This design was run with a modified .lib file in place of the original IHP SG13G2 PDK's. Gate delays, capacitances and power were changed (see the excerpt below), so these are not the results of the original IHP SG13G2. The PDK's .lef, .gds and wire RC files are unchanged.

### config.mk
export PLATFORM = ihp-sg13g2
export DESIGN_NAME = mem_port_arbiter_flat
export DESIGN_NICKNAME = d
export VERILOG_FILES = /design/src/rtl/mem_port_arbiter_if.sv /design/src/rtl/mem_port_arbiter.sv /design/src/flat_wrapper.sv
export SDC_FILE = /design/constraint.sdc
export NUM_CORES = 1
export LEC_CHECK = 0
export BUFFER_PORTS_ARGS = -buffer_cell sg13g2_buf_2
export CORE_ASPECT_RATIO = 0.6
export CORE_MARGIN = 24
export CORE_UTILIZATION = 32
export CTS_CLUSTER_SIZE = 6
export DETAILED_ROUTE_END_ITERATION = 8
export LIB_FILES = /design/modified/sg13g2_stdcell_typ_1p20V_25C.lib
export PLACE_DENSITY = 0.93
export SYNTH_ARGS = -nofsm -noshare
export SYNTH_HDL_FRONTEND = slang
export SYNTH_SLANG_ARGS = --single-unit
### constraint.sdc
create_clock -name clk -period 1.1 [get_ports clk]
set_input_delay 0 -clock clk [delete_from_list [all_inputs] [get_ports clk]]
set_output_delay 0 -clock clk [all_outputs]
set_load 0.05 [all_outputs]
### src/rtl/mem_port_arbiter_if.sv
// Bus bundle between the CPU fetch/load-store ports, the arbiter and the single-port RAM.
// The master side is the CPU plus RAM; the slave side is the arbiter.
interface mem_port_arbiter_if #(
    parameter int AW = 32,
    parameter int DW = 32
);
    logic              m0_req;
    logic [AW-1:0]     m0_addr;
    logic              m0_gnt;
    logic              m0_rvalid;
    logic [DW-1:0]     m0_rdata;

    logic              m1_req;
    logic              m1_we;
    logic [AW-1:0]     m1_addr;
    logic [DW-1:0]     m1_wdata;
    logic [DW/8-1:0]   m1_wstrb;
    logic              m1_gnt;
    logic              m1_rvalid;
    logic [DW-1:0]     m1_rdata;

    logic              mem_en;
    logic              mem_we;
    logic [AW-1:0]     mem_addr;
    logic [DW-1:0]     mem_wdata;
    logic [DW/8-1:0]   mem_wstrb;
    logic [DW-1:0]     mem_rdata;

    modport master (
        output m0_req, m0_addr, m1_req, m1_we, m1_addr, m1_wdata, m1_wstrb, mem_rdata,
        input  m0_gnt, m0_rvalid, m0_rdata, m1_gnt, m1_rvalid, m1_rdata,
        input  mem_en, mem_we, mem_addr, mem_wdata, mem_wstrb
    );

    modport slave (
        input  m0_req, m0_addr, m1_req, m1_we, m1_addr, m1_wdata, m1_wstrb, mem_rdata,
        output m0_gnt, m0_rvalid, m0_rdata, m1_gnt, m1_rvalid, m1_rdata,
        output mem_en, mem_we, mem_addr, mem_wdata, mem_wstrb
    );
endinterface

### src/rtl/mem_port_arbiter.sv
// Shares one single-port synchronous RAM between the fetch port (m0) and the load/store port (m1).
// Data has priority; a saturating starvation counter forces a fetch grant after STARVE_MAX data wins.
module mem_port_arbiter #(
    parameter int AW         = 32,
    parameter int DW         = 32,
    parameter int MEM_LAT    = 1,
    parameter int STARVE_MAX = 4
) (
    input  logic              clk,
    input  logic              rstn,
    mem_port_arbiter_if.slave bus
);
    typedef enum logic {IDLE = 1'b0, WAIT = 1'b1} state_t;

    localparam logic [2:0] LAT  = 3'(MEM_LAT);
    localparam logic [3:0] SMAX = 4'(STARVE_MAX);

    state_t          state_q, state_d;
    logic [2:0]      lat_cnt_q, lat_cnt_d;
    logic [3:0]      starve_cnt_q, starve_cnt_d;
    logic            owner_q, owner_d;

    logic            rd_done, arb_ok, pick_m0, gnt0, gnt1, is_write;
    logic [AW-1:0]   addr_sel;
    logic [DW-1:0]   wdata_sel;
    logic [DW/8-1:0] wstrb_sel;

    // Arbitration is open in IDLE and on the last cycle of an outstanding read.
    always_comb begin
        rd_done   = (state_q == WAIT) && (lat_cnt_q == LAT);
        arb_ok    = rstn && ((state_q == IDLE) || rd_done);
        pick_m0   = bus.m0_req && (!bus.m1_req || (starve_cnt_q == SMAX));
        gnt0      = arb_ok && pick_m0;
        gnt1      = arb_ok && bus.m1_req && !pick_m0;
        is_write  = gnt1 && bus.m1_we;
        addr_sel  = gnt0 ? bus.m0_addr : bus.m1_addr;
        wdata_sel = is_write ? bus.m1_wdata : '0;
        wstrb_sel = is_write ? bus.m1_wstrb : '0;
    end

    assign bus.m0_gnt    = gnt0;
    assign bus.m1_gnt    = gnt1;
    assign bus.mem_en    = gnt0 || gnt1;
    assign bus.mem_we    = is_write;
    assign bus.mem_addr  = addr_sel;
    assign bus.mem_wdata = wdata_sel;
    assign bus.mem_wstrb = wstrb_sel;
    assign bus.m0_rvalid = rd_done && !owner_q;
    assign bus.m1_rvalid = rd_done && owner_q;
    assign bus.m0_rdata  = (rd_done && !owner_q) ? bus.mem_rdata : '0;
    assign bus.m1_rdata  = (rd_done && owner_q) ? bus.mem_rdata : '0;

    always_comb begin
        state_d      = state_q;
        lat_cnt_d    = lat_cnt_q;
        owner_d      = owner_q;
        starve_cnt_d = starve_cnt_q;
        if ((gnt0 || gnt1) && !is_write) begin
            state_d   = WAIT;
            lat_cnt_d = 3'd1;
            owner_d   = gnt1;
        end else if (rd_done || (state_q == IDLE)) begin
            state_d   = IDLE;
            lat_cnt_d = '0;
        end else begin
            lat_cnt_d = lat_cnt_q + 3'd1;
        end
        // Only data wins taken while a fetch is waiting count as starvation.
        if (gnt0) begin
            starve_cnt_d = '0;
        end else if (gnt1 && bus.m0_req && (starve_cnt_q != SMAX)) begin
            starve_cnt_d = starve_cnt_q + 4'd1;
        end
    end

    always_ff @(posedge clk or negedge rstn) begin
        if (!rstn) begin
            state_q      <= IDLE;
            lat_cnt_q    <= '0;
            starve_cnt_q <= '0;
            owner_q      <= 1'b0;
        end else begin
            state_q      <= state_d;
            lat_cnt_q    <= lat_cnt_d;
            starve_cnt_q <= starve_cnt_d;
            owner_q      <= owner_d;
        end
    end
endmodule

### src/flat_wrapper.sv
// flat-port wrapper written by rule: the top's interface ports become plain ports
module mem_port_arbiter_flat 
#(
    parameter int AW         = 32,
    parameter int DW         = 32,
    parameter int MEM_LAT    = 1,
    parameter int STARVE_MAX = 4
)
  (clk, rstn, bus_m0_req, bus_m0_addr, bus_m1_req, bus_m1_we, bus_m1_addr, bus_m1_wdata, bus_m1_wstrb, bus_mem_rdata, bus_m0_gnt, bus_m0_rvalid, bus_m0_rdata, bus_m1_gnt, bus_m1_rvalid, bus_m1_rdata, bus_mem_en, bus_mem_we, bus_mem_addr, bus_mem_wdata, bus_mem_wstrb);
  mem_port_arbiter_if #(.AW(AW), .DW(DW)) bus_i ();
  input  logic clk;
  input  logic rstn;
  input wire logic [$bits(bus_i.m0_req)-1:0] bus_m0_req;
  input wire logic [$bits(bus_i.m0_addr)-1:0] bus_m0_addr;
  input wire logic [$bits(bus_i.m1_req)-1:0] bus_m1_req;
  input wire logic [$bits(bus_i.m1_we)-1:0] bus_m1_we;
  input wire logic [$bits(bus_i.m1_addr)-1:0] bus_m1_addr;
  input wire logic [$bits(bus_i.m1_wdata)-1:0] bus_m1_wdata;
  input wire logic [$bits(bus_i.m1_wstrb)-1:0] bus_m1_wstrb;
  input wire logic [$bits(bus_i.mem_rdata)-1:0] bus_mem_rdata;
  output wire logic [$bits(bus_i.m0_gnt)-1:0] bus_m0_gnt;
  output wire logic [$bits(bus_i.m0_rvalid)-1:0] bus_m0_rvalid;
  output wire logic [$bits(bus_i.m0_rdata)-1:0] bus_m0_rdata;
  output wire logic [$bits(bus_i.m1_gnt)-1:0] bus_m1_gnt;
  output wire logic [$bits(bus_i.m1_rvalid)-1:0] bus_m1_rvalid;
  output wire logic [$bits(bus_i.m1_rdata)-1:0] bus_m1_rdata;
  output wire logic [$bits(bus_i.mem_en)-1:0] bus_mem_en;
  output wire logic [$bits(bus_i.mem_we)-1:0] bus_mem_we;
  output wire logic [$bits(bus_i.mem_addr)-1:0] bus_mem_addr;
  output wire logic [$bits(bus_i.mem_wdata)-1:0] bus_mem_wdata;
  output wire logic [$bits(bus_i.mem_wstrb)-1:0] bus_mem_wstrb;
  assign bus_i.m0_req = bus_m0_req;
  assign bus_i.m0_addr = bus_m0_addr;
  assign bus_i.m1_req = bus_m1_req;
  assign bus_i.m1_we = bus_m1_we;
  assign bus_i.m1_addr = bus_m1_addr;
  assign bus_i.m1_wdata = bus_m1_wdata;
  assign bus_i.m1_wstrb = bus_m1_wstrb;
  assign bus_i.mem_rdata = bus_mem_rdata;
  assign bus_m0_gnt = bus_i.m0_gnt;
  assign bus_m0_rvalid = bus_i.m0_rvalid;
  assign bus_m0_rdata = bus_i.m0_rdata;
  assign bus_m1_gnt = bus_i.m1_gnt;
  assign bus_m1_rvalid = bus_i.m1_rvalid;
  assign bus_m1_rdata = bus_i.m1_rdata;
  assign bus_mem_en = bus_i.mem_en;
  assign bus_mem_we = bus_i.mem_we;
  assign bus_mem_addr = bus_i.mem_addr;
  assign bus_mem_wdata = bus_i.mem_wdata;
  assign bus_mem_wstrb = bus_i.mem_wstrb;
  mem_port_arbiter #(.AW(AW), .DW(DW), .MEM_LAT(MEM_LAT), .STARVE_MAX(STARVE_MAX)) u_core (.clk(clk), .rstn(rstn), .bus(bus_i));
endmodule
### ihp-sg13g2_excerpts/config.mk
# Excerpt of ihp-sg13g2/config.mk
# A value set with ?= is a default, which the design's own settings replace.
export DONT_USE_CELLS += \
sg13g2_lgcp_1 \
sg13g2_sighold \
sg13g2_slgcp_1 \
sg13g2_dfrbp_2
export IO_PLACER_V ?= Metal2
export IO_PLACER_H ?= Metal3
export MIN_ROUTING_LAYER    ?= Metal2
export MAX_ROUTING_LAYER    ?= Metal5
### ihp-sg13g2_excerpts/tech.lef
# Excerpt of ihp-sg13g2/lef/sg13g2_tech.lef
LAYER Metal1
  TYPE ROUTING ;
  DIRECTION HORIZONTAL ;
  PITCH 0.42 ;
  WIDTH 0.16 ;
END Metal1
LAYER Metal2
  TYPE ROUTING ;
  DIRECTION VERTICAL ;
  PITCH 0.48 ;
  WIDTH 0.20 ;
END Metal2
LAYER Metal3
  TYPE ROUTING ;
  DIRECTION HORIZONTAL ;
  PITCH 0.42 ;
  WIDTH 0.20 ;
END Metal3
LAYER Metal4
  TYPE ROUTING ;
  DIRECTION VERTICAL ;
  PITCH 0.48 ;
  WIDTH 0.20 ;
END Metal4
LAYER Metal5
  TYPE ROUTING ;
  DIRECTION HORIZONTAL ;
  PITCH 0.42 ;
  WIDTH 0.20 ;
END Metal5
# Excerpt of ihp-sg13g2/lef/sg13g2_stdcell.lef
SITE CoreSite
  CLASS CORE ;
  SIZE 0.48 BY 3.78 ;
END CoreSite
### ihp-sg13g2_excerpts/setRC.tcl
# Excerpt of ihp-sg13g2/setRC.tcl
# kohm/um and pF/um, for estimates until the routed wires are extracted.
set_layer_rc -layer Metal2 -resistance 2.53519E-03 -capacitance 1.69121E-04
set_layer_rc -layer Metal3 -resistance 1.54329E-03 -capacitance 1.82832E-04
set_layer_rc -layer Metal4 -resistance 6.31424E-04 -capacitance 1.66454E-04
set_layer_rc -layer Metal5 -resistance 6.84051E-04 -capacitance 8.57431E-05
set_wire_rc -signal -resistance 2.07259E-03 -capacitance 1.73072E-04
set_wire_rc -clock -resistance 2.48603E-03 -capacitance 1.44812E-04
### ihp-sg13g2_excerpts/modified/cells.lib
/* Modified .lib (not the original IHP SG13G2 values) */
/* An excerpt, not the whole library; the values are the modified ones that the flow read. It holds,
   for a selection of cell families, the type with the most total area after synthesis of the first
   run. Some cells of the worst setup path after synthesis of the first run are included. Some of
   that path's arcs have their delay table, with only the index points near the path's slews and
   loads. Of an arc's conditions, only those that set its delay on the path are kept. Further tables
   are examples, with their first few index points only. Other cells, attributes and tables are
   omitted. */
/* /design/modified/sg13g2_stdcell_typ_1p20V_25C.lib (modified) */
library (sg13g2_stdcell_typ_1p20V_25C) {
  delay_model : table_lookup;
  capacitive_load_unit (1,pf);
  leakage_power_unit : "1pW";
  time_unit : "1ns";
  voltage_unit : "1V";
  nom_voltage : 1.2;
  power_lut_template (POWER_7x7ds1) {
    variable_1 : input_transition_time;
    variable_2 : total_output_net_capacitance;
  }
  lu_table_template (TIMING_DELAY_7x7ds1) {
    variable_1 : input_net_transition;
    variable_2 : total_output_net_capacitance;
  }
  power_lut_template (passive_POWER_7x1ds1) {
    variable_1 : input_transition_time;
  }
  cell (sg13g2_a21o_1) {
    area : 12.7008;
    cell_leakage_power : 121.888;
    pin (X) {
      direction : "output";
      function : "((A1*A2)+B1)";
    }
    pin (A1) {
      direction : "input";
      capacitance : 0.00266323;
    }
    pin (A2) {
      direction : "input";
      capacitance : 0.00275119;
    }
    pin (B1) {
      direction : "input";
      capacitance : 0.002579;
    }
  }
  cell (sg13g2_a22oi_1) {
    area : 10.8486;
    pin (Y) {
      direction : "output";
      function : "!((A1*A2)+(B1*B2))";
      timing () {
        related_pin : "B2";
        timing_sense : negative_unate;
        timing_type : combinational;
        when : "(A1 * !A2)";
        cell_fall (TIMING_DELAY_7x7ds1) {
          index_1 ("0.0186, 0.0966, 0.174");
          index_2 ("0.001, 0.0234");
          values ( \
            "0.0245679, 0.0912407", \
            "0.0424937, 0.120997", \
            "0.0526669, 0.146634" \
          );
        }
      }
    }
    pin (A1) {
      direction : "input";
      capacitance : 0.00304154;
    }
    pin (A2) {
      direction : "input";
      capacitance : 0.00303378;
    }
    pin (B1) {
      direction : "input";
      capacitance : 0.00297711;
    }
    pin (B2) {
      direction : "input";
      capacitance : 0.00295508;
    }
  }
  cell (sg13g2_and2_1) {
    area : 9.072;
    cell_leakage_power : 88.0704;
    pin (X) {
      direction : "output";
      function : "(A*B)";
      timing () {
        related_pin : "B";
        timing_sense : positive_unate;
        timing_type : combinational;
        cell_rise (TIMING_DELAY_7x7ds1) {
          index_1 ("0.0186, 0.0966");
          index_2 ("0.0234, 0.039, 0.0648");
          values ( \
            "0.146692, 0.192462, 0.267659", \
            "0.179985, 0.225813, 0.30104" \
          );
        }
      }
      internal_power () {
        related_pin : "B";
        rise_power (POWER_7x7ds1) {
          index_1 ("0.0186, 0.0966, 0.174");
          index_2 ("0.001, 0.0234");
          values ( \
            "0.0068338, 0.00718577", \
            "0.0066182, 0.00693328", \
            "0.00657892, 0.00684157" \
          );
        }
      }
    }
    pin (A) {
      direction : "input";
      capacitance : 0.00279682;
    }
    pin (B) {
      direction : "input";
      capacitance : 0.00278973;
    }
  }
  cell (sg13g2_buf_16) {
    area : 45.36;
    cell_leakage_power : 1066.75;
    pin (X) {
      direction : "output";
      function : "A";
    }
    pin (A) {
      direction : "input";
      capacitance : 0.0163679;
    }
  }
  cell (sg13g2_buf_4) {
    area : 14.5152;
    pin (X) {
      direction : "output";
      function : "A";
      timing () {
        related_pin : "A";
        timing_sense : positive_unate;
        timing_type : combinational;
        cell_rise (TIMING_DELAY_7x7ds1) {
          index_1 ("0.0186, 0.0966");
          index_2 ("0.001, 0.0936");
          values ( \
            "0.0807835, 0.166978", \
            "0.128321, 0.215864" \
          );
        }
      }
    }
    pin (A) {
      direction : "input";
      capacitance : 0.00355406;
    }
  }
  cell (sg13g2_buf_8) {
    area : 23.5872;
    pin (X) {
      direction : "output";
      function : "A";
      timing () {
        related_pin : "A";
        timing_sense : positive_unate;
        timing_type : combinational;
        cell_rise (TIMING_DELAY_7x7ds1) {
          index_1 ("0.0186, 0.0966");
          index_2 ("0.001, 0.1872, 0.312");
          values ( \
            "0.0636923, 0.146731, 0.196739", \
            "0.106793, 0.191172, 0.241011" \
          );
        }
      }
    }
    pin (A) {
      direction : "input";
      capacitance : 0.00822315;
    }
  }
  cell (sg13g2_dfrbpq_1) {
    area : 48.9888;
    cell_leakage_power : 352.256;
    pin (Q) {
      direction : "output";
      function : "IQ";
      timing () {
        related_pin : "CLK";
        timing_sense : non_unate;
        timing_type : rising_edge;
        cell_rise (TIMING_DELAY_7x7ds1) {
          index_1 ("0.0186, 0.0966");
          index_2 ("0.001, 0.0234");
          values ( \
            "0.12036, 0.170598", \
            "0.14929, 0.199971" \
          );
        }
      }
    }
    pin (CLK) {
      direction : "input";
      capacitance : 0.00304665;
      internal_power () {
        rise_power (passive_POWER_7x1ds1) {
          index_1 ("0.0186, 0.0966");
          values ( \
            "0.0154655, 0.0149247" \
          );
        }
      }
    }
    pin (D) {
      direction : "input";
      capacitance : 0.00156158;
    }
    pin (RESET_B) {
      direction : "input";
      capacitance : 0.00559533;
    }
    ff (IQ,IQN) {
      clear : "RESET_B'";
      clocked_on : "CLK";
      next_state : "D";
    }
  }
  cell (sg13g2_inv_1) {
    area : 5.4432;
    cell_leakage_power : 80.0141;
    pin (Y) {
      direction : "output";
      function : "!(A)";
      timing () {
        related_pin : "A";
        timing_sense : negative_unate;
        timing_type : combinational;
        cell_rise (TIMING_DELAY_7x7ds1) {
          index_1 ("0.0186, 0.0966, 0.174");
          index_2 ("0.001, 0.0234, 0.039");
          values ( \
            "0.020976, 0.0865948, 0.1307", \
            "0.0406301, 0.129927, 0.175789", \
            "0.0504485, 0.164251, 0.215462" \
          );
        }
      }
    }
    pin (A) {
      direction : "input";
      capacitance : 0.00226529;
    }
  }
  cell (sg13g2_mux2_1) {
    area : 18.144;
    cell_leakage_power : 216.778;
    pin (X) {
      direction : "output";
      function : "(!S*A0)+(S*A1)";
      timing () {
        related_pin : "A0";
        timing_sense : positive_unate;
        timing_type : combinational;
        cell_rise (TIMING_DELAY_7x7ds1) {
          index_1 ("0.0186, 0.0966, 0.174");
          index_2 ("0.001, 0.0234, 0.039");
          values ( \
            "0.0606548, 0.114873, 0.148953", \
            "0.08792, 0.142394, 0.176548", \
            "0.106474, 0.161633, 0.195897" \
          );
        }
      }
      internal_power () {
        related_pin : "S";
        rise_power (POWER_7x7ds1) {
          index_1 ("0.0186, 0.0966");
          index_2 ("0.001, 0.0234");
          values ( \
            "0.0112552, 0.0117271", \
            "0.0111419, 0.0115899" \
          );
        }
      }
    }
    pin (A0) {
      direction : "input";
      capacitance : 0.00286397;
    }
    pin (A1) {
      direction : "input";
      capacitance : 0.00297115;
    }
    pin (S) {
      direction : "input";
      capacitance : 0.00520182;
    }
  }
  cell (sg13g2_nand2_1) {
    area : 7.2576;
    cell_leakage_power : 86.9328;
    pin (Y) {
      direction : "output";
      function : "!(A*B)";
      timing () {
        related_pin : "A";
        timing_sense : negative_unate;
        timing_type : combinational;
        cell_rise (TIMING_DELAY_7x7ds1) {
          index_1 ("0.0186, 0.0966");
          index_2 ("0.001, 0.0234");
          values ( \
            "0.0199918, 0.0764371", \
            "0.0384609, 0.113971" \
          );
        }
      }
    }
    pin (A) {
      direction : "input";
      capacitance : 0.00256848;
    }
    pin (B) {
      direction : "input";
      capacitance : 0.00265053;
    }
  }
  cell (sg13g2_nor2_1) {
    area : 7.2576;
    cell_leakage_power : 62.1926;
    pin (Y) {
      direction : "output";
      function : "!(A+B)";
    }
    pin (A) {
      direction : "input";
      capacitance : 0.00246295;
    }
    pin (B) {
      direction : "input";
      capacitance : 0.00236444;
    }
  }
  cell (sg13g2_nor4_2) {
    area : 21.7728;
    pin (Y) {
      direction : "output";
      function : "!(A+B+C+D)";
      timing () {
        related_pin : "C";
        timing_sense : negative_unate;
        timing_type : combinational;
        cell_rise (TIMING_DELAY_7x7ds1) {
          index_1 ("0.0186, 0.0966, 0.174");
          index_2 ("0.001, 0.0468");
          values ( \
            "0.08783, 0.351846", \
            "0.110558, 0.376924", \
            "0.125837, 0.40024" \
          );
        }
      }
    }
    pin (A) {
      direction : "input";
      capacitance : 0.00466469;
    }
    pin (B) {
      direction : "input";
      capacitance : 0.0046309;
    }
    pin (C) {
      direction : "input";
      capacitance : 0.00459437;
    }
    pin (D) {
      direction : "input";
      capacitance : 0.00448252;
    }
  }
  cell (sg13g2_o21ai_1) {
    area : 9.072;
    cell_leakage_power : 126.64;
    pin (Y) {
      direction : "output";
      function : "!((A1+A2)*B1)";
      timing () {
        related_pin : "A1";
        timing_sense : negative_unate;
        timing_type : combinational;
        cell_rise (TIMING_DELAY_7x7ds1) {
          index_1 ("0.0186, 0.0966");
          index_2 ("0.001, 0.0234");
          values ( \
            "0.0795414, 0.266116", \
            "0.113464, 0.304678" \
          );
        }
      }
    }
    pin (A1) {
      direction : "input";
      capacitance : 0.00387728;
    }
    pin (A2) {
      direction : "input";
      capacitance : 0.00384169;
    }
    pin (B1) {
      direction : "input";
      capacitance : 0.00369107;
    }
  }
  cell (sg13g2_or4_1) {
    area : 14.5152;
    cell_leakage_power : 78.1887;
    pin (X) {
      direction : "output";
      function : "(A+B+C+D)";
      timing () {
        related_pin : "A";
        timing_sense : positive_unate;
        timing_type : combinational;
        cell_rise (TIMING_DELAY_7x7ds1) {
          index_1 ("0.0186, 0.0966, 0.174");
          index_2 ("0.001, 0.0234, 0.039");
          values ( \
            "0.0682255, 0.138563, 0.18319", \
            "0.111736, 0.181919, 0.226561", \
            "0.141803, 0.213233, 0.257713" \
          );
        }
      }
    }
    pin (A) {
      direction : "input";
      capacitance : 0.00295015;
    }
    pin (B) {
      direction : "input";
      capacitance : 0.00284675;
    }
    pin (C) {
      direction : "input";
      capacitance : 0.0028094;
    }
    pin (D) {
      direction : "input";
      capacitance : 0.00271581;
    }
  }
  cell (sg13g2_xnor2_1) {
    area : 14.5152;
    cell_leakage_power : 227.877;
    pin (Y) {
      direction : "output";
      function : "!(A^B)";
      timing () {
        related_pin : "A";
        timing_sense : non_unate;
        timing_type : combinational;
        cell_rise (TIMING_DELAY_7x7ds1) {
          index_1 ("0.0186, 0.0966, 0.174");
          index_2 ("0.001, 0.0234, 0.039");
          values ( \
            "0.0636434, 0.218106, 0.323326", \
            "0.0958672, 0.255742, 0.361388", \
            "0.115885, 0.288249, 0.394808" \
          );
        }
      }
    }
    pin (A) {
      direction : "input";
      capacitance : 0.004385;
    }
    pin (B) {
      direction : "input";
      capacitance : 0.00396888;
    }
  }
}
Results with the modified .lib:
# Cells and area after synthesis of the first run, for the excerpt's cell types
[synth_cell_usage] lib_cell="and2_1" n=102 total_area_um2=925.3
[synth_cell_usage] lib_cell="mux2_1" n=29 total_area_um2=526.2
[synth_cell_usage] lib_cell="dfrbpq_1" n=9 total_area_um2=440.9
[synth_cell_usage] lib_cell="buf_16" n=3 total_area_um2=136.1
[synth_cell_usage] lib_cell="buf_8" n=4 total_area_um2=94.3
[synth_cell_usage] lib_cell="o21ai_1" n=7 total_area_um2=63.5
[synth_cell_usage] lib_cell="a21o_1" n=3 total_area_um2=38.1
[synth_cell_usage] lib_cell="inv_1" n=7 total_area_um2=38.1
[synth_cell_usage] lib_cell="nand2_1" n=5 total_area_um2=36.3
[synth_cell_usage] lib_cell="nor2_1" n=5 total_area_um2=36.3
[synth_cell_usage] lib_cell="a22oi_1" n=3 total_area_um2=32.5
[synth_cell_usage] lib_cell="nor4_2" n=1 total_area_um2=21.8
[synth_cell_usage] lib_cell="buf_4" n=1 total_area_um2=14.5
[synth_cell_usage] lib_cell="or4_1" n=1 total_area_um2=14.5
[synth_cell_usage] lib_cell="xnor2_1" n=1 total_area_um2=14.5
[synth_cell_usage] lib_cell="other types (15)" n=29 total_area_um2=317.5
[synth_cell_usage] lib_cell="total" n=210 total_area_um2=2750.5

# Worst setup path after synthesis of the first run, arc by arc
# OpenSTA, ideal clock, no wires.
[synth_launch] kind="register -> output" launch_clock_arrival_ns=0.0000
[synth_arcs] lib_cell="dfrbpq_1" arc="CLK -> Q" edges="rise -> rise" input_transition_ns=0.0000 output_load_pF=0.0171 arc_delay_ns=0.1495
[synth_arcs] lib_cell="and2_1" arc="A -> X" edges="rise -> rise" input_transition_ns=0.0608 output_load_pF=0.0030 arc_delay_ns=0.0944
[synth_arcs] lib_cell="a22oi_1" arc="B2 -> Y" edges="rise -> fall" input_transition_ns=0.0293 output_load_pF=0.0156 arc_delay_ns=0.0714
[synth_arcs] lib_cell="nor4_2" arc="C -> Y" edges="fall -> rise" input_transition_ns=0.0820 output_load_pF=0.0037 arc_delay_ns=0.1220
[synth_arcs] lib_cell="buf_4" arc="A -> X" edges="rise -> rise" input_transition_ns=0.0946 output_load_pF=0.0450 arc_delay_ns=0.1687
[synth_arcs] lib_cell="buf_8" arc="A -> X" edges="rise -> rise" input_transition_ns=0.0717 output_load_pF=0.0756 arc_delay_ns=0.1267
[synth_arcs] lib_cell="and2_1" arc="B -> X" edges="rise -> rise" input_transition_ns=0.0595 output_load_pF=0.0500 arc_delay_ns=0.2420
[synth_path_end] arrival_time_ns=0.9747 t_required_ns=1.1000 path_slack_ns=0.1253

Results with the modified .lib:
==> flow_metrics.env, run 1 <==
export IMPL_avgSynthCellArea_um2=13.1
export IMPL_error="[ERROR DPL-0038] Utilization greater than 100%, impossible to legalize"
export IMPL_pre_cts_slack_ns=-0.120
export IMPL_synth_seq_cells=9
export IMPL_dieWidth_um=168
export IMPL_ys_types=30
export IMPL_ys_warn_count=1
export IMPL_std_cell_rows=18
export IMPL_yosysSeqAreaShare_pct=16.0
export IMPL_cts_hold_fix_buffers=0
export IMPL_place_area_mm2=0.00522
export IMPL_gp_congestion=0.684
export IMPL_pin_count=275
export IMPL_stop_stage="5_1_grt"
export IMPL_syn_nets=347
export IMPL_cts_sinks=9
export IMPL_cts_root_buffer_cell="buf_4"
export IMPL_grt_worst_endpoint="bus_mem_wdata[8]"
export IMPL_outcome="did not finish"
export IMPL_syn_inst=210
export IMPL_grt_max_degree=9
export IMPL_synth_area_mm2=0.00275
export IMPL_port_buffers=274
export IMPL_numCtsBuffers=3
export IMPL_dp_hpwl_mm=14.8
export IMPL_htreeDepth=1
export IMPL_clockBufferDepth=2
export IMPL_start_util_pct=33.8
export IMPL_worst_ep_kind="output port"
export IMPL_fp_dieH_um=120
-- metrics by stage --
step / utilization [%] / hold WS, ns / TNS [ns] / instances
detailed placement: 64.2 / 0.212 / -1.23 / 500
global placement: 64.1 / 0.206 / -0.0298 / 499
CTS: 86.4 / 0.00313 / -6.88 / 518
floorplan: - / 0.0747 / 0 / 210
-- Yosys cell counts (all sizes together) --
master  count  area, um2
and2      102        925
a21o        3       38.1
nand2b      4       36.3
dfrbpq      9        441
mux2       32        586
or4         1       14.5
nand3b      1       12.7
a22oi       3       32.5
xor2        1       14.5
nor3        2       18.1
buf        15        307
o21ai       7       63.5
and4        1       14.5
nand2       6       47.2
inv         7       38.1
a21oi       1       9.07
nand4       1       10.9
nor2        7       58.1
xnor2       1       14.5
nand3       3       27.2
nor4        2       32.7
or2         1       9.07
-- cells by family after synthesis --
kind of cell	count (synthesis)	synth area share, %
flip-flops	9	16.0
buffers and inverters	22	12.5
AO/OA/AOI/OAI	14	5.21
AND/OR/NAND/NOR	131	43.9
XOR/XNOR	2	1.06
multiplexers	32	21.3
-- repair_timing --
item | 4_1_cts
setup endpoints to repair | 132
gates resized for setup | 237
setup buffers | 14
gates cloned | 0
pin swaps | 37
==> inputs of run 2 (changes only) <==
--- a/config.mk
+++ b/config.mk
@@ -6,13 +6,11 @@
 export NUM_CORES = 1
 export LEC_CHECK = 0
 export BUFFER_PORTS_ARGS = -buffer_cell sg13g2_buf_2
-export CORE_ASPECT_RATIO = 0.6
 export CORE_MARGIN = 24
-export CORE_UTILIZATION = 32
-export CTS_CLUSTER_SIZE = 6
+export CORE_UTILIZATION = 26
 export DETAILED_ROUTE_END_ITERATION = 8
 export LIB_FILES = /design/modified/sg13g2_stdcell_typ_1p20V_25C.lib
-export PLACE_DENSITY = 0.93
+export PLACE_DENSITY_LB_ADDON = 0.15
 export SYNTH_ARGS = -nofsm -noshare
 export SYNTH_HDL_FRONTEND = slang
 export SYNTH_SLANG_ARGS = --single-unit
Results with the modified .lib:
==> run 2 against run 1 <==
The flow now finishes, with violations (negative setup slack). Synthesized cell count is the same. Area after synthesis is the same.
==> flow_metrics.env, run 2 <==
export IMPL_power_mw=5.30
export IMPL_setup_slack_ns=-0.138
export IMPL_ys_types=30
export IMPL_max_clock_freq_mhz=808
export IMPL_dp_hpwl_mm=13.3
export IMPL_yosysSeqAreaShare_pct=16.0
export IMPL_port_buffers=274
export IMPL_grt_pass1_wl_mm=22.0
export IMPL_combPwrFrac_pct=77.4
export IMPL_reg2regPathDepth=6
export IMPL_fin_area_mm2=0.00747
export IMPL_cts_root_buffer_cell="buf_4"
export IMPL_p_leak_nw=263
export IMPL_cp_cell_sequence="o21ai_1, and4_1, nand2_2, buf_4, mux2_1, buf_4"
export IMPL_cts_tree="done"
export IMPL_layout_commonest_cell="buf_2"
export IMPL_core_area_mm2=0.0101
export IMPL_syn2layout_area_growth_pct=171
export IMPL_worstMarginPinSlew_ns=0.259
export IMPL_drc=0
export IMPL_place_area_mm2=0.00525
export IMPL_critPathMostFrequentCell="buf_4"
export IMPL_synth_area_leaders="and2_1 (34%), mux2_1 (19%), dfrbpq_1 (16%), buf_16 (4.9%), buf_8 (3.4%)"
export IMPL_ant_nets=0
export IMPL_reg_top3="u_core.starve_cnt_q (4), u_core.lat_cnt_q (3)"
export IMPL_cp_slowest_stage_delay_ns=0.22
export IMPL_arrival_ns=1.24
export IMPL_pin_count=275
export IMPL_criticalPathCategory="flip-flop to output port"
export IMPL_yosysMostFrequentCell="and2_1"
export IMPL_avgSynthCellArea_um2=13.1
export IMPL_syn_inst=210
export IMPL_r2r_end="u_core.starve_cnt_q[3]"
export IMPL_worst_ep_required_time_ns=1.10
export IMPL_max_cap_viol_count=0
export IMPL_cts_sinks=9
export IMPL_overflow=0
export IMPL_ys_warn_count=1
export IMPL_numCtsBuffers=3
export IMPL_grt_max_degree=9
export IMPL_post_route_cells_drive_above_1_share_pct=65.2
export IMPL_peakVddDrop_mv=8.50
export IMPL_min_period_ns=1.24
export IMPL_cts_hold_fix_buffers=0
export IMPL_grt_pass1_vias=2630
export IMPL_synth_area_mm2=0.00275
export IMPL_rsz0062_at_grt="yes"
export IMPL_gp_congestion=0.608
export IMPL_clock_skew_ns=0.00199
export IMPL_avgViaCountPerCell=5.03
export IMPL_vias=2613
export IMPL_std_cell_rows=26
export IMPL_finalMaxSlewViolations=0
export IMPL_die_area_mm2=0.0228
export IMPL_violations="negative setup slack"
export IMPL_crit_end="bus_mem_addr[1]"
export IMPL_clk_pin_slew_ns=0.05
export IMPL_slowest_stage="and4_1"
export IMPL_regMostFlops="u_core.starve_cnt_q"
export IMPL_grt_use_total_pct=9.15
export IMPL_power_switching_mw=2.08
export IMPL_clockBufferDepth=2
export IMPL_slew_headroom_pct=89.7
export IMPL_synthTopCellsByCount="and2_1 (102), mux2_1 (29), dfrbpq_1 (9)"
export IMPL_worstSetupStartpointType="flip-flop"
export IMPL_powerDensity_mw_per_mm2=710
export IMPL_wirelength_mm=18.6
export IMPL_drv_fanout=0
export IMPL_dieWidth_um=151
export IMPL_setup_violations_final=123
export IMPL_seqPwrFrac_pct=17.9
export IMPL_min_path_type="primary input to flip-flop"
export IMPL_synth_top_cell_area_share_pct=33.6
export IMPL_rrSetupSlack_ns=0.13
export IMPL_fin_crit_sh_pct=113
export IMPL_taps=0
export IMPL_p_int_mw=3.22
export IMPL_dp_cells=502
export IMPL_antenna_found_initial=0
export IMPL_whs_ns=0.0254
export IMPL_layoutNonFillerInstCount=520
export IMPL_synth_ff_type="dfrbpq_1"
export IMPL_wl_per_cell_um=35.8
export IMPL_first_pass_iters=4
export IMPL_p_clk_share_pct=4.6
export IMPL_largest_reg_flops=4
export IMPL_clock_latency_ns=0.20
export IMPL_fp_dieH_um=151
export IMPL_outcome="finished, violations left"
export IMPL_final_cell_mix="buf_2 (149), buf_8 (115), and2_1 (90)"
export IMPL_hold_violations=0
export IMPL_cp_end_kind="output port"
export IMPL_synth_top_area_cell="and2_1"
export IMPL_drtIter0Drc=210
export IMPL_htreeDepth=1
export IMPL_cp_max_fo=8
export IMPL_antenna_cells=0
export IMPL_crit_path_start="u_core.lat_cnt_q[2]"
export IMPL_start_util_pct=27.2
export IMPL_syn_nets=347
export IMPL_synth_seq_cells=9
export IMPL_p_sw_share_pct=39.3
export IMPL_nNetsFinal=658
export IMPL_regToRegStartpoint="u_core.lat_cnt_q[2]"
## run 2: cell counts after synthesis
Identical to the previous run, type by type.
## run 2: final cells by class
class                           instances  area (um2)
Clock buffer                            4        58.1
Timing Repair Buffer                  321        4930
Multi-Input combinational cell        179        1990
Fill cell                             395        2630
Sequential cell                         9         450
Inverter                                7        39.9
## run 2: power by group through the flow
stage | registers, mW | logic, mW | clock network, mW
after floorplan | 0.921 | 1.83 | 0
after global placement | 0.930 | 2.67 | 0
after detailed placement | 0.935 | 2.68 | 0
after CTS | 0.934 | 3.50 | 0.247
after global routing | 0.962 | 4.26 | 0.260
final | 0.950 | 4.11 | 0.247
## run 2: worst min path at each step
stage                   start                  end  slack [ns]  depth (start not counted)
floorplan                rstn  u_core.lat_cnt_q[0]        0.07                          0
global placement    bus_m1_we       u_core.owner_q        0.21                          4
detailed placement  bus_m1_we       u_core.owner_q        0.22                          4
CTS                 bus_m1_we       u_core.owner_q        0.02                          4
global route        bus_m1_we       u_core.owner_q        0.04                          4
finish              bus_m1_we       u_core.owner_q        0.03                          4
## run 2: per-stage QoR
step | setup slack (ns) | TNS [ns] | utilization [%]
after floorplan | 0.125 | 0 | -
after global placement | 0.0390 | 0 | 52.0
after detailed placement | 0.0189 | 0 | 52.0
after CTS | -0.165 | -7.17 | 67.5
after global routing | -0.242 | -17.45 | 74.0
final | -0.138 | -8.64 | 74.0
## run 2: per-layer routing
metal / up-vias / global-route usage (%) / wire length (um)
Metal2: 1247 / 22.9 / 10200
Metal3: 54 / 14.6 / 8060
Metal5: - / 0 / 0
Metal4: 0 / 0 / 408
Metal1: 1312 / - / -
## run 2: cells by family (layout without fill, tap and decap cells)
group                  count (synthesis)  count (layout)  synth area share, %
multiplexers                          32              32                 21.3
AO/OA/AOI/OAI                         14              14                 5.21
AND/OR/NAND/NOR                      131             131                 43.9
flip-flops                             9               9                 16.0
buffers and inverters                 22             332                 12.5
XOR/XNOR                               2               2                 1.06
## run 2: timing repair
action	4_1_cts	5_1_grt
pin swaps	46	44
resized for setup	214	94
endpoints found under the setup margin	131	135
setup buffers	7	11
## run 2: critical path, delay by kind of cell (launching register included)
kind / cells / cell delay (ns)
muxes: 1 / 0.12
buffers and inverters: 2 / 0.30
AOI/OAI and AO/OA: 1 / 0.15
and+or+nand+nor: 2 / 0.32
DFF: 1 / 0.15
Note: power is estimated with default switching activity, not from simulation.
==> inputs of run 3 (changes only) <==
--- a/config.mk
+++ b/config.mk
@@ -11,6 +11,7 @@
 export DETAILED_ROUTE_END_ITERATION = 8
 export LIB_FILES = /design/modified/sg13g2_stdcell_typ_1p20V_25C.lib
 export PLACE_DENSITY_LB_ADDON = 0.15
+export SKIP_CTS_REPAIR_TIMING = 1
 export SYNTH_ARGS = -nofsm -noshare
 export SYNTH_HDL_FRONTEND = slang
 export SYNTH_SLANG_ARGS = --single-unit
Results with the modified .lib:
==> run 3 against run 2 <==
The flow still finishes with violations (negative setup slack). Global-route usage decreased by 1.4 points. Sequential power down 2.3%. Final cell count fell by 0.19%. Clock-buffer cell count is the same. Clock power fell by 2%. Die area stayed put. Sequential share of layout area up 0.63 points. Wire length down 14%. Clock skew shrank 0.00075 ns. Non-clock buffer count shrank 1.
==> flow_metrics.env, run 3 (synthesized netlist as in run 2, its figures left out) <==
export IMPL_cts_tree="done"
export IMPL_cp_end_kind="output port"
export IMPL_grt_max_degree=9
export IMPL_clk_pin_slew_ns=0.05
export IMPL_clock_skew_ns=0.00124
export IMPL_reg_top3="u_core.starve_cnt_q (4), u_core.lat_cnt_q (3)"
export IMPL_powerDensity_mw_per_mm2=696
export IMPL_peakVddDrop_mv=9.62
export IMPL_ant_nets=0
export IMPL_slowest_stage="and4_1"
export IMPL_rsz0062_at_grt="yes"
export IMPL_post_route_cells_drive_above_1_share_pct=60.5
export IMPL_syn2layout_area_growth_pct=143
export IMPL_arrival_ns=1.28
export IMPL_finalMaxSlewViolations=0
export IMPL_dp_cells=502
export IMPL_cp_cell_sequence="o21ai_1, and4_1, nand2_2, buf_8, mux2_1, buf_8"
export IMPL_multi_input_area_mm2=0.00197
export IMPL_dp_hpwl_mm=13.3
export IMPL_path_buf_inv=2
export IMPL_die_area_mm2=0.0228
export IMPL_antenna_found_initial=0
export IMPL_largest_reg_flops=4
export IMPL_numCtsBuffers=3
export IMPL_worst_ep_required_time_ns=1.10
export IMPL_worstSetupStartpointType="flip-flop"
export IMPL_vias=2403
export IMPL_dieWidth_um=151
export IMPL_regMostFlops="u_core.starve_cnt_q"
export IMPL_whs_ns=0.0213
export IMPL_start_util_pct=27.2
export IMPL_max_cap_viol_count=0
export IMPL_hold_violations=0
export IMPL_drc=0
export IMPL_port_buffers=274
export IMPL_core_area_mm2=0.0101
export IMPL_final_cell_mix="buf_2 (147), buf_4 (109), and2_1 (102)"
export IMPL_min_period_ns=1.28
export IMPL_max_clock_freq_mhz=782
export IMPL_gp_congestion=0.608
export IMPL_worstMarginPinSlew_ns=0.261
export IMPL_htreeDepth=1
export IMPL_taps=0
export IMPL_avgViaCountPerCell=4.63
export IMPL_wirelength_mm=16.0
export IMPL_antenna_cells=0
export IMPL_first_pass_iters=4
export IMPL_p_leak_nw=273
export IMPL_cp_slowest_stage_delay_ns=0.21
export IMPL_fin_crit_sh_pct=116
export IMPL_setup_violations_final=127
export IMPL_drtIter0Drc=111
export IMPL_wl_per_cell_um=30.9
export IMPL_final_util_pct=66.1
export IMPL_clockBufferDepth=2
export IMPL_pin_count=275
export IMPL_setup_slack_ns=-0.179
export IMPL_cp_max_fo=8
export IMPL_violations="negative setup slack"
export IMPL_grt_pass1_vias=2427
export IMPL_register_area_um2=445
export IMPL_place_area_mm2=0.00525
export IMPL_cts_sinks=9
export IMPL_fp_dieH_um=151
export IMPL_min_path_type="primary input to flip-flop"
export IMPL_pre_cts_slack_ns=0.0189
export IMPL_fin_area_mm2=0.00668
export IMPL_layout_commonest_cell="buf_2"
export IMPL_cts_root_buffer_cell="buf_4"
export IMPL_fillers=505
export IMPL_crit_family="simple AND/OR/NAND/NOR gates"
export IMPL_grt_pass1_wl_mm=18.8
export IMPL_outcome="finished, violations left"
export IMPL_clock_latency_ns=0.19
export IMPL_critPathMostFrequentCell="buf_8"
export IMPL_criticalPathCategory="flip-flop to output port"
export IMPL_std_cell_rows=26
export IMPL_grt_use_total_pct=7.72
export IMPL_overflow=0
export IMPL_layoutNonFillerInstCount=519
export IMPL_drv_fanout=0
export IMPL_nNetsFinal=657
export IMPL_slew_headroom_pct=89.6
[run 3: path summary, 6_finish.rpt]
path                                          start                     end  slack (ns)  cells after the start
worst min-delay path                      bus_m1_we          u_core.owner_q        0.02                      4
max in group asynchronous                      rstn          u_core.state_q        0.67                      3
worst min register to register       u_core.owner_q          u_core.owner_q        0.24                      2
worst max-delay path            u_core.lat_cnt_q[2]         bus_mem_addr[5]       -0.18                      6
min in group asynchronous                      rstn     u_core.lat_cnt_q[0]        0.11                      2
worst max register to register  u_core.lat_cnt_q[2]  u_core.starve_cnt_q[3]        0.13                      6
[run 3: layer usage]
metal / up-vias / part of all wire, % / global-route usage, % / wire, um
Metal1: 1306 / - / - / -
Metal2: 1071 / 53 / 17.6 / 8480
Metal3: 26 / 46 / 13.7 / 7360
Metal4: 0 / 1.1 / 0 / 183
Metal5: - / 0 / 0 / 0
[run 3: area by class of cell]
cell class                      instances  share of cell area, %
Multi-Input combinational cell        179                   29.4
Clock buffer                            4                  0.870
Inverter                                7                  0.761
Sequential cell                         9                   6.66
Timing Repair Buffer                  320                   62.3
[run 3: metrics by stage]
step / power [mW] / setup TNS [ns]
finish: 4.65 / -13.99
CTS: 3.86 / -17.60
global route: 4.84 / -26.85
detailed placement: 3.61 / 0
global placement: 3.60 / 0
floorplan: 2.75 / 0
[run 3: report_power, final]
group / switching [mW] / total (mW) / internal (mW)
logic: 1.76 / 3.48 / 1.72
clock network: 0.0836 / 0.243 / 0.159
registers: 0.0690 / 0.928 / 0.859
[run 3: tightest hold or removal path, stage by stage]
cell and delay [ns]:
buf_2 0.06, inv_1 0.06, nand2b_1 0.04, a22oi_1 0.03
==> inputs of run 4 (changes only) <==
--- a/config.mk
+++ b/config.mk
@@ -11,6 +11,7 @@
 export DETAILED_ROUTE_END_ITERATION = 8
 export LIB_FILES = /design/modified/sg13g2_stdcell_typ_1p20V_25C.lib
 export PLACE_DENSITY_LB_ADDON = 0.15
+export SETUP_SLACK_MARGIN = 0.5
 export SKIP_CTS_REPAIR_TIMING = 1
 export SYNTH_ARGS = -nofsm -noshare
 export SYNTH_HDL_FRONTEND = slang
Results with the modified .lib:
==> run 4 against run 3 <==
The run still ends with negative setup slack unresolved. Sequential power rose by 2.4%. Final cell count rose by 2.5%. Worst hold slack improved by 0.015 ns. Wire length rose by 8.9%. Clock power fell by 2%. Fmax rose by 2.4%. Setup slack improved by 0.031 ns. First-iteration DRC count rose by 26%. Largest power group unchanged. Critical endpoint is now bus_mem_addr[13].
==> flow_metrics.env, run 4 (synthesized netlist as in run 2, its figures left out) <==
export IMPL_gp_congestion=0.604
export IMPL_worstMarginPinSlew_ns=0.221
export IMPL_clock_skew_ns=0.00180
export IMPL_p_leak_nw=241
export IMPL_cts_sinks=9
export IMPL_pre_cts_slack_ns=0.0107
export IMPL_dp_hpwl_mm=13.6
export IMPL_vias=2554
export IMPL_hold_violations=0
export IMPL_cp_end_kind="output port"
export IMPL_worstSetupStartpointType="flip-flop"
export IMPL_setup_violations_final=118
export IMPL_slew_headroom_pct=91.2
export IMPL_layout_commonest_cell="buf_2"
export IMPL_pin_count=275
export IMPL_cp_cell_sequence="o21ai_1, and4_1, nand2_2, buf_4, mux2_2, buf_2"
export IMPL_setup_slack_ns=-0.149
export IMPL_ant_nets=0
export IMPL_multi_input_area_mm2=0.00223
export IMPL_port_buffers=274
export IMPL_clock_latency_ns=0.19
export IMPL_violations="negative setup slack"
export IMPL_overflow=0
export IMPL_fp_dieH_um=151
export IMPL_nNetsFinal=670
export IMPL_std_cell_rows=26
export IMPL_avgViaCountPerCell=4.80
export IMPL_peakVddDrop_mv=7.83
export IMPL_clockBufferDepth=2
export IMPL_fillers=400
export IMPL_htreeDepth=1
export IMPL_reg_top3="u_core.starve_cnt_q (4), u_core.lat_cnt_q (3)"
export IMPL_wirelength_mm=17.4
export IMPL_dieWidth_um=151
export IMPL_taps=0
export IMPL_core_area_mm2=0.0101
export IMPL_tns_ns=-10.43
export IMPL_worst_ep_required_time_ns=1.10
export IMPL_min_period_ns=1.25
export IMPL_whs_ns=0.0368
export IMPL_grt_max_degree=9
export IMPL_start_util_pct=27.2
export IMPL_grt_pass1_wl_mm=19.1
export IMPL_syn2layout_area_growth_pct=186
export IMPL_criticalPathCategory="flip-flop to output port"
export IMPL_cp_max_fo=8
export IMPL_cp_slowest_stage_delay_ns=0.20
export IMPL_rsz0062_at_grt="yes"
export IMPL_outcome="finished, violations left"
export IMPL_drtIter0Drc=140
export IMPL_largest_reg_flops=4
export IMPL_cts_root_buffer_cell="buf_4"
export IMPL_regMostFlops="u_core.starve_cnt_q"
export IMPL_powerDensity_mw_per_mm2=723
export IMPL_antenna_found_initial=0
export IMPL_numCtsBuffers=3
export IMPL_slowest_stage="and4_1"
export IMPL_arrival_ns=1.25
export IMPL_finalMaxSlewViolations=0
export IMPL_drv_fanout=0
export IMPL_grt_pass1_vias=2398
export IMPL_power_mw=5.68
export IMPL_post_route_cells_drive_above_1_share_pct=87.2
export IMPL_max_cap_viol_count=0
export IMPL_grt_use_total_pct=7.93
export IMPL_final_util_pct=77.9
export IMPL_die_area_mm2=0.0228
export IMPL_clk_pin_slew_ns=0.05
export IMPL_max_clock_freq_mhz=801
export IMPL_antenna_cells=0
export IMPL_drc=0
export IMPL_final_cell_mix="buf_2 (174), buf_8 (112), and2_2 (100)"
export IMPL_wl_per_cell_um=32.8
export IMPL_cts_tree="done"
export IMPL_register_area_um2=454
export IMPL_min_path_type="primary input to flip-flop"
export IMPL_fin_crit_sh_pct=114
export IMPL_first_pass_iters=4
==> run 4: final timing paths <==
check / startpoint / endpoint / slack (ns) / cells past startpoint
worst min register to register: u_core.owner_q / u_core.owner_q / 0.25 / 2
min in group asynchronous: rstn / u_core.starve_cnt_q[1] / 0.15 / 2
worst min-delay path: bus_m1_req / u_core.starve_cnt_q[3] / 0.04 / 3
worst max register to register: u_core.lat_cnt_q[1] / u_core.starve_cnt_q[3] / 0.16 / 6
max in group asynchronous: rstn / u_core.lat_cnt_q[1] / 0.83 / 2
worst max-delay path: u_core.lat_cnt_q[1] / bus_mem_addr[13] / -0.15 / 6
==> run 4: cell type report <==
type                    count  share of cell area, %
clock buffers               4                  0.739
inverters                   7                  0.508
multi-input cells         179                   28.4
flip-flops and latches      9                   5.77
repair buffers            333                   64.6
==> run 4: routing by layer <==
metal | routed length, um | track usage [%] | share of wire (%) | up-vias
Metal1 | - | - | - | 1336
Metal4 | 221 | 0 | 1.3 | 0
Metal2 | 10600 | 20.5 | 61 | 1180
Metal5 | 0 | 0 | 0 | -
Metal3 | 6640 | 12.2 | 38 | 38
==> run 4: per-stage QoR <==
stage / instance area (um2) / std cells
final: 7860 / 532
after global routing: 7860 / 532
after CTS: 5550 / 503
after detailed placement: 5490 / 499
after global placement: 5490 / 499
after floorplan: 3180 / 210
==> run 4: worst max-delay path: cells and delay by family (launching register included) <==
family | cells | cell delay (ns)
AO/OA/AOI/OAI | 1 | 0.14
flip-flops | 1 | 0.16
AND/OR/NAND/NOR | 2 | 0.31
buffers and inverters | 2 | 0.32
multiplexers | 1 | 0.12
==> run 4: report_power, final <==
group | switching (mW) | internal [mW]
logic | 1.94 | 2.55
clock network | 0.0800 | 0.159
registers | 0.0711 | 0.879
total | 2.09 | 3.59
